`src/rtl/clkdiv_sched.sv`:
```
// Run/stop sequencer around a programmable terminal-count divider.
// Produces a one-cycle tick per period and a toggled clk_div, with handshaked TC updates.
module clkdiv_sched #(
    parameter int CNT_W      = 16,
    parameter int DEFAULT_TC = 3,
    parameter int BURST_W    = 8
) (
    input  logic               clk,
    input  logic               rst,
    input  logic               cfg_valid,
    output logic               cfg_ready,
    input  logic [CNT_W-1:0]   cfg_tc,
    input  logic               start,
    input  logic [BURST_W-1:0] burst_len,
    input  logic               stop,
    output logic               tick,
    output logic               clk_div,
    output logic               busy,
    output logic               done
);

    typedef enum logic [1:0] {
        S_IDLE     = 2'd0,
        S_RUN      = 2'd1,
        S_STOPPING = 2'd2
    } state_t;

    localparam logic [CNT_W-1:0]   TC_RST  = CNT_W'(DEFAULT_TC);
    localparam logic [BURST_W-1:0] REM_ONE = BURST_W'(1);

    state_t             state_q,     state_d;
    logic [CNT_W-1:0]   count_q,     count_d;
    logic [CNT_W-1:0]   active_tc_q, active_tc_d;
    logic [CNT_W-1:0]   shadow_q,    shadow_d;
    logic               pending_q,   pending_d;
    logic [BURST_W-1:0] remaining_q, remaining_d;
    logic               tick_q,      tick_d;
    logic               done_q,      done_d;
    logic               clk_div_q,   clk_div_d;

    logic cap;
    logic wrap;
    logic final_wrap;

    assign cfg_ready = ~pending_q;
    assign busy      = (state_q != S_IDLE);
    assign tick      = tick_q;
    assign done      = done_q;
    assign clk_div   = clk_div_q;

    always_comb begin
        state_d     = state_q;
        count_d     = count_q;
        active_tc_d = active_tc_q;
        shadow_d    = shadow_q;
        pending_d   = pending_q;
        remaining_d = remaining_q;
        tick_d      = 1'b0;
        done_d      = 1'b0;
        clk_div_d   = clk_div_q;

        cap  = cfg_valid & ~pending_q;
        wrap = (state_q != S_IDLE) && (count_q == active_tc_q);
        // A wrap ends the run if a stop is already latched, arrives now, or the burst is exhausted.
        final_wrap = (state_q == S_STOPPING) || stop || (remaining_q == REM_ONE);

        case (state_q)
            S_IDLE: begin
                clk_div_d = 1'b0;
                count_d   = '0;
                if (pending_q) begin
                    active_tc_d = shadow_q;
                    pending_d   = 1'b0;
                end else if (cap) begin
                    shadow_d  = cfg_tc;
                    pending_d = 1'b1;
                end
                if (start) begin
                    state_d     = S_RUN;
                    count_d     = '0;
                    remaining_d = burst_len;
                end
            end

            S_RUN, S_STOPPING: begin
                if (wrap) begin
                    count_d = '0;
                    tick_d  = 1'b1;
                    // Pending config lands here; a capture on this edge waits for the next wrap.
                    if (pending_q) begin
                        active_tc_d = shadow_q;
                        pending_d   = 1'b0;
                    end else if (cap) begin
                        shadow_d  = cfg_tc;
                        pending_d = 1'b1;
                    end
                    if (final_wrap) begin
                        state_d   = S_IDLE;
                        done_d    = 1'b1;
                        clk_div_d = 1'b0;
                    end else begin
                        clk_div_d = ~clk_div_q;
                        if (remaining_q != '0) begin
                            remaining_d = remaining_q - REM_ONE;
                        end
                    end
                end else begin
                    count_d = count_q + CNT_W'(1);
                    if (cap) begin
                        shadow_d  = cfg_tc;
                        pending_d = 1'b1;
                    end
                    if ((state_q == S_RUN) && stop) begin
                        state_d = S_STOPPING;
                    end
                end
            end

            default: begin
                state_d   = S_IDLE;
                count_d   = '0;
                clk_div_d = 1'b0;
            end
        endcase
    end

    always_ff @(posedge clk) begin
        if (rst) begin
            state_q     <= S_IDLE;
            count_q     <= '0;
            active_tc_q <= TC_RST;
            pending_q   <= 1'b0;
            remaining_q <= '0;
            tick_q      <= 1'b0;
            done_q      <= 1'b0;
            clk_div_q   <= 1'b0;
        end else begin
            state_q     <= state_d;
            count_q     <= count_d;
            active_tc_q <= active_tc_d;
            pending_q   <= pending_d;
            remaining_q <= remaining_d;
            tick_q      <= tick_d;
            done_q      <= done_d;
            clk_div_q   <= clk_div_d;
        end
        // Shadow holds data only; it is meaningless until pending is set.
        shadow_q <= shadow_d;
    end

endmodule
```
`config.mk`:
```
export PLATFORM = ihp-sg13g2
export DESIGN_NAME = clkdiv_sched
export DESIGN_NICKNAME = d
export VERILOG_FILES = /design/src/rtl/clkdiv_sched.sv
export SDC_FILE = /design/constraint.sdc
export NUM_CORES = 1
export LEC_CHECK = 0
export BUFFER_PORTS_ARGS = -buffer_cell sg13g2_buf_2
export CORE_ASPECT_RATIO = 1.1
export CORE_MARGIN = 20
export CORE_UTILIZATION = 33
export CTS_CLUSTER_SIZE = 5
export DETAILED_ROUTE_END_ITERATION = 10
export GPL_TIMING_DRIVEN = 0
export PLACE_DENSITY = 0.51
export SYNTH_ARGS = -nofsm -noshare
export SYNTH_HDL_FRONTEND = slang
export SYNTH_SLANG_ARGS = --single-unit
```
`constraint.sdc`:
```
create_clock -name clk -period 1.77 [get_ports clk]
set_input_delay 0.0885 -clock clk [delete_from_list [all_inputs] [get_ports clk]]
set_output_delay 0.0885 -clock clk [all_outputs]
set_load 0.05 [all_outputs]
```
======== Yosys cells after proc, flatten, opt, wreduce, memory -nomap -nowiden ========
Cells that the tools add are included.
operators by class
  add/sub/neg operators ................... 2
  eq/ne operators ......................... 11
  muxes and demuxes ....................... 25
  bitwise gates (word level) .............. 5
  reduce and logical (&&, ||, !) cells .... 16
operators with widths
  kind                     count
  $mux W16                 5
  $pmux W16 S2             2
  $mux W8                  4
  $add A16 B1 Y16 const B  1
  $eq A16 B16 Y1           1
  $pmux W8 S2              1
  $ne A3 B3 Y1 const B     3
  $eq A8 B1 Y1 const B     1
  $mux W2                  4
  $ne A2 B2 Y1 const B     4
  $reduce_bool A8 Y1       1
  $sub A8 B1 Y8 const B    1
  $mux W1                  7
  $reduce_or A3 Y1         2
  $reduce_and A5 Y1        1
  $not A1 Y1               4
  $pmux W2 S2              1
  $reduce_and A2 Y1        2
  $reduce_bool A2 Y1       2
  $reduce_or A2 Y1         2
  $reduce_and A3 Y1        1
  $eq A2 B1 Y1 const B     1
  $eq A2 B2 Y1 const B     1
  $logic_and A1 B1 Y1      2
  4 further kinds          5
storage, ports and cells
  register bits after elaboration ......... 62
  input port bits ......................... 29
  output and inout port bits .............. 5
  logic and storage cells ................. 68

======== Logic depth before layout (Yosys ltp) ========
Gate-level depths: netlist of the first run.
  depth after elaboration ................. 6
  mapped depth ............................ 9
  mapped depth without buffers ............ 6

======== Worst setup path after synthesis of the first run ========
OpenSTA, ideal clock, no wires.
  kind .................................... register to register
  from .................................... register state_q[0]
  to ...................................... register count_q[11]
  setup time .............................. 120 ps
  data arrival time ....................... 1347 ps
  required time ........................... 1650 ps
  setup slack ............................. 303 ps
  cell stages (with the launch flop) ...... 10
  path buffers ............................ 3
  period minus slack after synthesis ...... 1467 ps
  cell sequence ........................... dfrbpq_1 nor2_1 inv_1 nand2_1 or4_1 buf_2 o21ai_1 buf_1 buf_2 nor2_1
between the ends
  elaborated cells between the ends (all ways) .. 7
  classes of those cells .................. 2 x eq/ne; 1 x bitwise; 4 x reduce/logical
RTL lines
  what                               line  RTL
  from (decl)                        31    state_t state_q, state_d;
  from (signal assigned)             138   state_q <= state_d;
  $reduce_bool A2 Y1                 -
  net busy                           18    output logic busy,
  $logic_and A1 B1 Y1                63    wrap = (state_q != S_IDLE) && (count_q == active_tc_q);
  $reduce_or A3 Y1 (no source line)  -
  to (signal assigned)               139   count_q <= count_d;
  to (decl)                          32    logic [CNT_W-1:0] count_q, count_d;
The timed path passes the listed nets, and every way through them passes these cells.
A chain may end at the register's enable or synchronous reset.

======== Worst setup path in the final report of the first run ========
  from .................................... register count_q[4]
  to ...................................... register count_q[12]
between the ends
  cells in the longest elaborated chain, start to end .. 3
  elaborated cells between the ends (all ways) .. 4
  classes of those cells .................. 1 x add/sub; 1 x eq/ne; 2 x reduce/logical
ends and longest elaborated chain
  what
  branches (longest 3 deep; another with $add A16 B1 Y16)
Several ways; the timed one is not identified.

==> results of run 1 <==
-- kinds of logic (layout without fill, tap and decap cells) --
| group | after synthesis | count (layout) | share of synthesized area (%) |
|---|---|---|---|
| AND/OR/NAND/NOR | 149 | 149 | 22.8 |
| AO/OA/AOI/OAI | 35 | 35 | 6.22 |
| other | 1 | 62 | 0.121 |
| buffers and inverters | 19 | 126 | 2.48 |
| XOR/XNOR | 35 | 35 | 8.46 |
| flip-flops | 62 | 62 | 50.6 |
| multiplexers | 31 | 31 | 9.37 |
-- state kept, by name (all words and copies together) (netlist names) --
signal and cells:
count_q 16, done 1, state_q 2, shadow_q 16
tick 1, active_tc_q 16, remaining_q 8, pending_q 1
clk_div 1
-- final cells by class --
cell class / count / area, um^2
Fill cell: 1075 / 9670
Sequential cell: 62 / 3040
Multi-Input combinational cell: 250 / 2830
Timing Repair Buffer: 88 / 878
Tie cell: 62 / 450
Clock buffer: 17 / 392
Buffer: 13 / 123
Inverter: 6 / 32.7
Clock inverter: 2 / 10.9
-- placed cells by master, fill, tap and decap left out, types with 2 or more instances in the layout --
cell,count
nor4_1,2
a21oi_1,8
or2_1,2
nand4_1,11
nor4_2,3
and2_1,12
nand3_1,14
buf_8,17
or4_1,2
nor2b_1,35
buf_1,40
o21ai_1,13
dfrbpq_1,58
inv_1,8
and4_1,3
a22oi_1,4
dlygate4sd3_1,19
a221oi_1,7
tiehi,62
nor3_2,2
buf_2,40
nand2b_1,3
buf_4,2
xor2_1,21
and3_1,2
dfrbpq_2,4
xnor2_1,14
mux2_1,31
nor3_1,11
nor2_1,24
nand2_1,20
a21o_1,3
-- worst max-delay path: stages, from the launching register on --
cell	delay (ps)
dfrbpq_1	250
xnor2_1	150
nand4_1	180
or4_1	230
buf_2	110
buf_2	130
o21ai_1	100
buf_2	120
buf_2	90
buf_2	120
nor2_1	50
-- worst paths after layout --
path                               from                          end  slack, ps  cells past startpoint
setup reg to reg  count_q[4]$_SDFF_PP0_       count_q[12]$_SDFF_PP0_         90                     10
hold reg to reg   shadow_q[6]$_DFFE_PP_        shadow_q[6]$_DFFE_PP_        310                      1
setup / recovery  count_q[4]$_SDFF_PP0_       count_q[12]$_SDFF_PP0_         90                     10
hold / removal             burst_len[0]  remaining_q[0]$_SDFFE_PP0P_         20                      4
-- metal layers --
metal | share of wire, % | vias to the layer above | global-route usage (%) | routed length, um
Metal1 | - | 1478 | - | -
Metal2 | 52 | 1152 | 11.9 | 5720
Metal3 | 46 | 45 | 8.84 | 5110
Metal4 | 2.2 | 0 | 0 | 241
Metal5 | 0 | - | 0 | 0
-- stage by stage --
stage | power [mW] | TNS, ps | utilization (%) | hold slack, ps | worst slack (ps)
after CTS | 3.67 | 0 | 44.1 | 13.5 | 3.43
after floorplan | 2.41 | 0 | - | 209 | 303
after detailed placement | 2.53 | -2270 | 39.1 | 282 | -166
after global placement | 2.52 | 0 | 38.6 | 280 | 5.13
after global routing | 3.80 | -11.6 | 44.5 | 19.7 | -8.05
final | 3.66 | 0 | 44.5 | 23.9 | 93.5
-- power by group --
group          internal [mW]  total (mW)  switching (mW)
clock                  0.683        1.08           0.396
sequential              2.03        2.09          0.0513
combinational          0.259       0.495           0.237
-- timing repair --
action,CTS,global route
setup buffers,20,12
pin swaps,5,9
hold buffers,19,0
resized for setup,7,7
endpoints found under the hold margin,19,0
setup endpoints to repair,17,24
==> results.py, run 1 <==
metrics = {
    "run_status": {
        "status": "complete, but fails checks",
        "failed_checks": "fanout limit",
    },
    "yosys": {
        "netlist.area_leader.share_pct": 50.6,
        "synth_cell_type_count": 29,
        "syn_area_um2": 6010,
        "synth.largest_area_cell": "dfrbpq_1",
        "synth.cells.most_frequent": "dfrbpq_1 (62), nor2b_1 (35), mux2_1 (31)",
        "number_of_cells_produced_by_synthesis": 332,
        "dominantRegCellSynth": "dfrbpq_1",
        "syn_area_per_cell_um2": 18.1,
        "ys_seq_elements": 62,
        "synth_sequential_area_ratio_pct": 50.6,
        "synth.most_common_cell": "dfrbpq_1",
        "synth.area.top_cells": "dfrbpq_1 (51%), mux2_1 (9.4%), nor2b_1 (5.3%), xor2_1 (5.1%), xnor2_1 (3.4%)",
        "yosys_warning_total": 1,
    },
    "flow_run": {
        "maxCapViolCount": 0,
    },
    "power": {
        "max_rail_drop_vdd_uv": 3500,
        "cellPowerDensity_nw_per_um2": 471,
        "leakage_nw": 641,
    },
    "drt": {
        "vias": 2675,
        "post-route-drc-count": 0,
        "detail-route-antenna-nets": 0,
        "via_per_inst": 5.35,
        "route.detailed.wl_per_inst_um": 22.1,
        "dr.pass1.iters": 4,
        "drt-total-wl_um": 11100,
        "initialDrtViolationCount": 88,
    },
    "timing": {
        "max_freq_mhz": 596,
        "setup_viol": 0,
        "hold_violations": 0,
        "drv_fanout": 1,
        "worst_max_slew_margin_expressed_relative_to_the_limit_pct": 81.4,
        "skew_ps": 4.15,
        "worst_pin_slew_ps": 467,
        "timing_max_transition_violations_final": 0,
        "final_min_period_over_clock_period_pct": 94.7,
        "period_needed_ps": 1680,
    },
    "floorplanning": {
        "die_height_um": 181,
        "die_area_um2": 30600,
        "tap-cell-count": 0,
        "effective_utilization_at_floorplan_pct": 34.4,
        "chipWidth_um": 169,
        "io-pin-count": 34,
        "placement_rows": 36,
        "fp.coreArea_um2": 17400,
    },
    "layout": {
        "post_layout_nonfiller_instances": 500,
        "cell_area_after_layout_um2": 7770,
        "final_layout_size_suffix_gt1_share_pct": 14.0,
        "antenna_cells_inserted": 0,
        "areaGrowthSynthToFinish_pct": 29.3,
        "layout_nets": 529,
    },
    "clock_tree": {
        "clock_root_buffer": "buf_4",
        "numClockSinks": 62,
        "numCtsBuffers": 17,
        "cts_max_path_buffers": 2,
        "tritoncts": "built",
        "cts-htree-levels": 4,
        "insertion_delay_ps": 330,
        "clkSlewWorstSetupHoldPaths_ps": 30,
    },
    "placed_design": {
        "placed_cells_incl_taps": 435,
        "gp_routability_congestion": 0.500,
        "io_buffers": 32,
        "hpwl_detailed_um": 8420,
        "detailed_place.area_um2": 6810,
    },
    "critical_path": {
        "timing.critical_path.to_type": "register",
        "cp.required_ps": 1980,
        "setup.worst_path.start_class": "register",
        "cp.arrival_ps": 1890,
        "timing.critical_path.fanout_max": 8,
        "path_class": "reg2reg",
    },
    "grt": {
        "grt_antenna_before_repair": 0,
        "largest_net_degree_at_the_start_of_global_routing": 17,
        "grt_pass1_wl_um": 17500,
        "global_route.overflow_total": 0,
        "vias_in_the_first_global_route": 2843,
        "groute.usage.overall_pct": 5.11,
    },
    "hold_path": {
        "worstHoldPathType": "in2reg",
    },
}
Power figures use the tool's default switching activity.
==> inputs of run 2 (changes only) <==
--- a/config.mk
+++ b/config.mk
@@ -11,7 +11,6 @@
 export CORE_UTILIZATION = 33
 export CTS_CLUSTER_SIZE = 5
 export DETAILED_ROUTE_END_ITERATION = 10
-export GPL_TIMING_DRIVEN = 0
 export PLACE_DENSITY = 0.51
 export SYNTH_ARGS = -nofsm -noshare
 export SYNTH_HDL_FRONTEND = slang
==> constraint.sdc (replaced) <==
create_clock -name clk -period 1.8 [get_ports clk]
set_input_delay 0.09 -clock clk [delete_from_list [all_inputs] [get_ports clk]]
set_output_delay 0.09 -clock clk [all_outputs]
set_load 0.05 [all_outputs]
==> run 2 against run 1 <==
The flow still finishes with violations (fanout limit). Highest routed layer is now Metal5. Power decreased by 3.0%. Critical path type unchanged. Critical path depth decreased by 4. Flip-flop and latch count unchanged. Non-clock buffer count decreased by 30. Largest cell class unchanged. Core utilization decreased by 1.6 points. Sequential power decreased by 2%. Register-to-register slack improved by 110 ps.
==> results.py, run 2 (same netlist as run 1, synthesis figures left out) <==
metrics = {
    "clock_tree": {
        "tritoncts": "built",
        "cts-htree-levels": 4,
        "cts_max_path_buffers": 2,
        "insertion_delay_ps": 340,
        "numClockSinks": 62,
        "ctsResizeCount": 0,
        "numCtsBuffers": 17,
        "clock_root_buffer": "buf_4",
        "clkSlewWorstSetupHoldPaths_ps": 30,
    },
    "power": {
        "internal_power_mw": 2.90,
        "max_rail_drop_vdd_uv": 3830,
        "cellPowerDensity_nw_per_um2": 474,
        "clock_power_share_pct": 30.0,
        "combinationalPowerShare_pct": 12.3,
        "leakage_nw": 662,
        "netSwitchingFraction_pct": 18.3,
        "net-switching-power_mw": 0.650,
        "power.share.sequential_pct": 57.7,
    },
    "drt": {
        "route.detailed.wl_per_inst_um": 22.1,
        "metal4_length_um": 108,
        "detail-route-antenna-nets": 0,
        "wl_metal2_um": 5310,
        "vias": 2513,
        "drt-total-wl_um": 10400,
        "post-route-drc-count": 0,
        "routed-wl-metal3_um": 4980,
        "initialDrtViolationCount": 84,
        "via_per_inst": 5.35,
        "dr.pass1.iters": 4,
    },
    "critical_path": {
        "setup.worst_path.start_class": "register",
        "rrSetupSlack_ps": 200,
        "rr_worst_depth": 6,
        "path_class": "reg2reg",
        "timing.critical_path.fanout_max": 7,
        "cp.arrival_ps": 1820,
        "timing.critical_path.to_type": "register",
        "cp.required_ps": 2020,
        "r2r_start": "count_q[4]$_SDFF_PP0_",
        "regToRegEndpoint": "remaining_q[5]$_SDFFE_PP0P_",
    },
    "floorplanning": {
        "effective_utilization_at_floorplan_pct": 34.4,
        "placement_rows": 36,
        "io-pin-count": 34,
        "tap-cell-count": 0,
        "chipWidth_um": 169,
        "fp.coreArea_um2": 17400,
        "die_height_um": 181,
        "die_area_um2": 30600,
    },
    "layout": {
        "n_fill_cell": 1053,
        "layout_nets": 499,
        "seq_area_um2": 3040,
        "final_layout_size_suffix_gt1_share_pct": 11.9,
        "areaGrowthSynthToFinish_pct": 24.7,
        "multi_input_comb_area_um2": 2810,
        "cell_area_after_layout_um2": 7490,
        "top_regs": "active_tc_q: 16 flops, count_q: 16 flops, shadow_q: 16 flops",
        "antenna_cells_inserted": 0,
        "most-common-layout-cells": "dfrbpq_1 (62), tiehi (62), nor2b_1 (35)",
    },
    "grt": {
        "groute.usage.overall_pct": 4.92,
        "grt_antenna_before_repair": 0,
        "global_route.overflow_total": 0,
        "largest_net_degree_at_the_start_of_global_routing": 17,
        "vias_in_the_first_global_route": 2725,
        "grt_pass1_wl_um": 16700,
    },
    "timing": {
        "timing_max_transition_violations_final": 0,
        "timing.hold.ws_ps": 14.7,
        "drv_fanout": 1,
        "final_min_period_over_clock_period_pct": 88.7,
        "worst_max_slew_margin_expressed_relative_to_the_limit_pct": 81.3,
        "setup_viol": 0,
        "max_freq_mhz": 626,
        "timing.setup.tns_ps": 0,
        "period_needed_ps": 1600,
        "skew_ps": 4.37,
        "worst_pin_slew_ps": 468,
        "hold_violations": 0,
        "rsz0062_at_grt": "no",
    },
    "flow_run": {
        "maxCapViolCount": 0,
    },
    "placed_design": {
        "detailed_place.area_um2": 6790,
        "hpwl_detailed_um": 8110,
        "io_buffers": 33,
        "gp_routability_congestion": 0.501,
    },
    "hold_path": {
        "worstHoldPathType": "in2reg",
        "hold_depth": 3,
        "worst_hold_path.endpoint": "remaining_q[2]$_SDFFE_PP0P_",
        "hold_start": "start",
    },
    "run_status": {
        "failed_checks": "fanout limit",
        "status": "complete, but fails checks",
    },
}
-- run 2: per-layer routing --
metal	global-route usage, %	part of all wire, %
Metal3	8.43	48
Metal2	11.5	51
Metal4	0.0736	1.0
Metal5	0	0.048
-- run 2: power groups by stage --
stage | sequential [mW] | combinational (mW) | clock (mW)
final | 2.05 | 0.436 | 1.06
after global routing | 2.06 | 0.484 | 1.15
after CTS | 2.05 | 0.437 | 1.10
after detailed placement | 2.07 | 0.412 | 0
after global placement | 2.07 | 0.412 | 0
after floorplan | 2.05 | 0.318 | 0
-- run 2: metrics by stage --
step	utilization [%]	cells	setup slack [ps]	total power, mW
after floorplan	-	393	333	2.37
after global placement	39.0	433	252	2.48
after detailed placement	39.0	433	213	2.48
after CTS	42.9	470	204	3.59
after global routing	42.9	470	92.5	3.70
final	42.9	470	203	3.55
-- run 2: critical path: stages (launching register included) --
cell,delay (ps)
dfrbpq_1,240
xnor2_1,130
nand4_1,190
or4_1,300
buf_1,160
o21ai_1,240
mux2_1,210
-- run 2: cell type report --
type	count	area share [%]
Inverter	6	0.436
Tie cell	62	6.01
Clock inverter	2	0.145
Sequential cell	62	40.6
Clock buffer	17	5.23
Timing Repair Buffer	71	10.1
Multi-Input combinational cell	250	37.5
-- run 2: worst max-delay path by stage --
| stage | start | endpoint | slack, ps | cells after the start |
|---|---|---|---|---|
| after floorplan | state_q[0]$_SDFFE_PP0P_ | count_q[11]$_SDFF_PP0_ | 330 | 9 |
| after global placement | count_q[11]$_SDFF_PP0_ | count_q[8]$_SDFF_PP0_ | 250 | 6 |
| after detailed placement | count_q[11]$_SDFF_PP0_ | remaining_q[5]$_SDFFE_PP0P_ | 210 | 6 |
| after CTS | count_q[11]$_SDFF_PP0_ | remaining_q[5]$_SDFFE_PP0P_ | 200 | 6 |
| after global routing | count_q[11]$_SDFF_PP0_ | remaining_q[5]$_SDFFE_PP0P_ | 90 | 6 |
| final | count_q[4]$_SDFF_PP0_ | remaining_q[5]$_SDFFE_PP0P_ | 200 | 6 |
-- run 2: what timing repair did --
action,in CTS,in global routing
endpoints found under the hold margin,18,0
setup buffers,0,0
hold buffers,18,0
==> inputs of run 3 (changes only) <==
--- a/config.mk
+++ b/config.mk
@@ -5,7 +5,7 @@
 export SDC_FILE = /design/constraint.sdc
 export NUM_CORES = 1
 export LEC_CHECK = 0
-export BUFFER_PORTS_ARGS = -buffer_cell sg13g2_buf_2
+export BUFFER_PORTS_ARGS = -buffer_cell sg13g2_buf_4
 export CORE_ASPECT_RATIO = 1.1
 export CORE_MARGIN = 20
 export CORE_UTILIZATION = 33
==> constraint.sdc (replaced) <==
create_clock -name clk -period 2.1 [get_ports clk]
set_input_delay 0.105 -clock clk [delete_from_list [all_inputs] [get_ports clk]]
set_output_delay 0.105 -clock clk [all_outputs]
set_load 0.05 [all_outputs]
==> run 3 against run 2 <==
The flow still finishes with violations (fanout limit). Count of clock-buffer cells in the layout unchanged. Clock power fell by 14%. Register-to-register slack better by 80 ps. Critical endpoint is now active_tc_q[8]$_SDFFE_PP0P_.
==> results.py, run 3 (same netlist as run 1, synthesis figures left out) <==
metrics = {
    "power": {
        "leakage_nw": 653,
        "cellPowerDensity_nw_per_um2": 399,
        "finalPower_mw": 3.05,
        "max_rail_drop_vdd_uv": 5850,
    },
    "drt": {
        "detail-route-antenna-nets": 0,
        "route.detailed.wl_per_inst_um": 22.3,
        "post-route-drc-count": 0,
        "via_per_inst": 5.40,
        "vias": 2528,
        "initialDrtViolationCount": 70,
        "dr.pass1.iters": 4,
        "drt-total-wl_um": 10500,
    },
    "timing": {
        "timing.hold.ws_ps": 30.2,
        "final_min_period_over_clock_period_pct": 86.7,
        "fin_ws_ps": 278,
        "timing_max_transition_violations_final": 0,
        "worst_pin_slew_ps": 477,
        "skew_ps": 6.48,
        "max_freq_mhz": 549,
        "worst_max_slew_margin_expressed_relative_to_the_limit_pct": 81.0,
        "setup_viol": 0,
        "hold_violations": 0,
        "rsz0062_at_grt": "no",
        "drv_fanout": 1,
        "timing.setup.tns_ps": 0,
        "period_needed_ps": 1820,
    },
    "critical_path": {
        "startpoint": "count_q[13]$_SDFF_PP0_",
        "timing.critical_path.cells": "xor2_1, nor4_2, nand3_1, o21ai_1, buf_2, mux2_1",
        "rr_worst_depth": 6,
        "cp.arrival_ps": 2030,
        "r2r_start": "count_q[13]$_SDFF_PP0_",
        "path_class": "reg2reg",
        "setup.worst_path.end": "active_tc_q[8]$_SDFFE_PP0P_",
        "critPathTopFamily": "simple AND/OR/NAND/NOR gates",
        "cpPeakStageDelay_ps": 360,
        "timing.critical_path.to_type": "register",
        "cpMaxStageDelayCell": "o21ai_1",
        "rrSetupSlack_ps": 280,
        "setup.worst_path.start_class": "register",
        "timing.critical_path.fanout_max": 8,
        "critPathBufInv": 1,
        "regToRegEndpoint": "active_tc_q[8]$_SDFFE_PP0P_",
        "critical_path_depth": 6,
        "cp.required_ps": 2310,
    },
    "floorplanning": {
        "fp.coreArea_um2": 17400,
        "placement_rows": 36,
        "die_height_um": 181,
        "chipWidth_um": 169,
        "die_area_um2": 30600,
        "tap-cell-count": 0,
        "io-pin-count": 34,
        "effective_utilization_at_floorplan_pct": 34.4,
    },
    "layout": {
        "final_layout_size_suffix_gt1_share_pct": 11.5,
        "most-common-layout-cells": "dfrbpq_1 (62), tiehi (62), nor2b_1 (35)",
        "antenna_cells_inserted": 0,
        "layout_nets": 497,
        "multi_input_comb_area_um2": 2810,
        "seq_area_um2": 3040,
        "areaGrowthSynthToFinish_pct": 27.4,
        "n_fill_cell": 1054,
        "cell_area_after_layout_um2": 7650,
        "top_regs": "active_tc_q: 16 flops, count_q: 16 flops, shadow_q: 16 flops",
    },
    "placed_design": {
        "hpwl_detailed_um": 8130,
        "detailed_place.area_um2": 6940,
        "io_buffers": 33,
        "gp_routability_congestion": 0.498,
        "pre_cts_ws_ps": 292,
    },
    "grt": {
        "global_route.overflow_total": 0,
        "grt_use_metal3_pct": 8.54,
        "globalRoute.busiestLayer": "Metal2",
        "groute.usage.overall_pct": 5.02,
        "largest_net_degree_at_the_start_of_global_routing": 17,
        "gr-usage-metal4_pct": 0,
        "vias_in_the_first_global_route": 2835,
        "grt_pass1_wl_um": 17200,
        "grt_antenna_before_repair": 0,
        "gr-usage-metal2_pct": 11.9,
    },
    "clock_tree": {
        "ctsResizeCount": 0,
        "numClockSinks": 62,
        "numCtsBuffers": 17,
        "tritoncts": "built",
        "cts_max_path_buffers": 2,
        "clkSlewWorstSetupHoldPaths_ps": 30,
        "insertion_delay_ps": 330,
        "cts-htree-levels": 4,
        "post_cts.repair.setup_buffers": 0,
        "clock_root_buffer": "buf_4",
        "postCtsHoldBufs": 18,
    },
    "flow_run": {
        "maxCapViolCount": 0,
    },
    "hold_path": {
        "worstHoldPathType": "in2reg",
    },
    "run_status": {
        "status": "complete, but fails checks",
        "failed_checks": "fanout limit",
    },
}
-- run 3: through the flow --
stage	cells	util, %
final	468	43.9
after global routing	468	43.9
after CTS	467	43.8
after detailed placement	430	39.8
after global placement	430	39.8
after floorplan	393	-
-- run 3: worst min-delay path by stage --
stage,startpoint,endpoint,slack (ps),cells past startpoint
finish,burst_len[0],remaining_q[0]$_SDFFE_PP0P_,30,4
global route,burst_len[4],remaining_q[4]$_SDFFE_PP0P_,10,4
CTS,start,remaining_q[2]$_SDFFE_PP0P_,10,3
detailed placement,cfg_tc[3],shadow_q[3]$_DFFE_PP_,300,2
global placement,cfg_tc[6],shadow_q[6]$_DFFE_PP_,300,2
floorplan,stop,state_q[1]$_SDFFE_PP0P_,230,2
-- run 3: worst min-delay path: stages --
cell and delay, ps:
buf_4 60, nand2_1 30, a221oi_1 60, a21o_1 70
-- run 3: cell type report --
cell class / count / area share, %
repair buffers: 69 / 12.0
tie cells: 62 / 5.88
clock buffers: 17 / 5.12
clock inverters: 2 / 0.142
flip-flops and latches: 62 / 39.7
multi-input cells: 250 / 36.8
inverters: 6 / 0.427
-- run 3: per-layer routing --
layer / part of all wire, % / routed length [um]
Metal2: 52 / 5390
Metal4: 0.88 / 92
Metal5: 0 / 0
Metal3: 48 / 4970
-- run 3: where the power goes --
part | internal, mW | switching [mW] | total [mW]
Combinational | 0.202 | 0.181 | 0.383
Clock | 0.576 | 0.334 | 0.911
Sequential | 1.71 | 0.0442 | 1.76
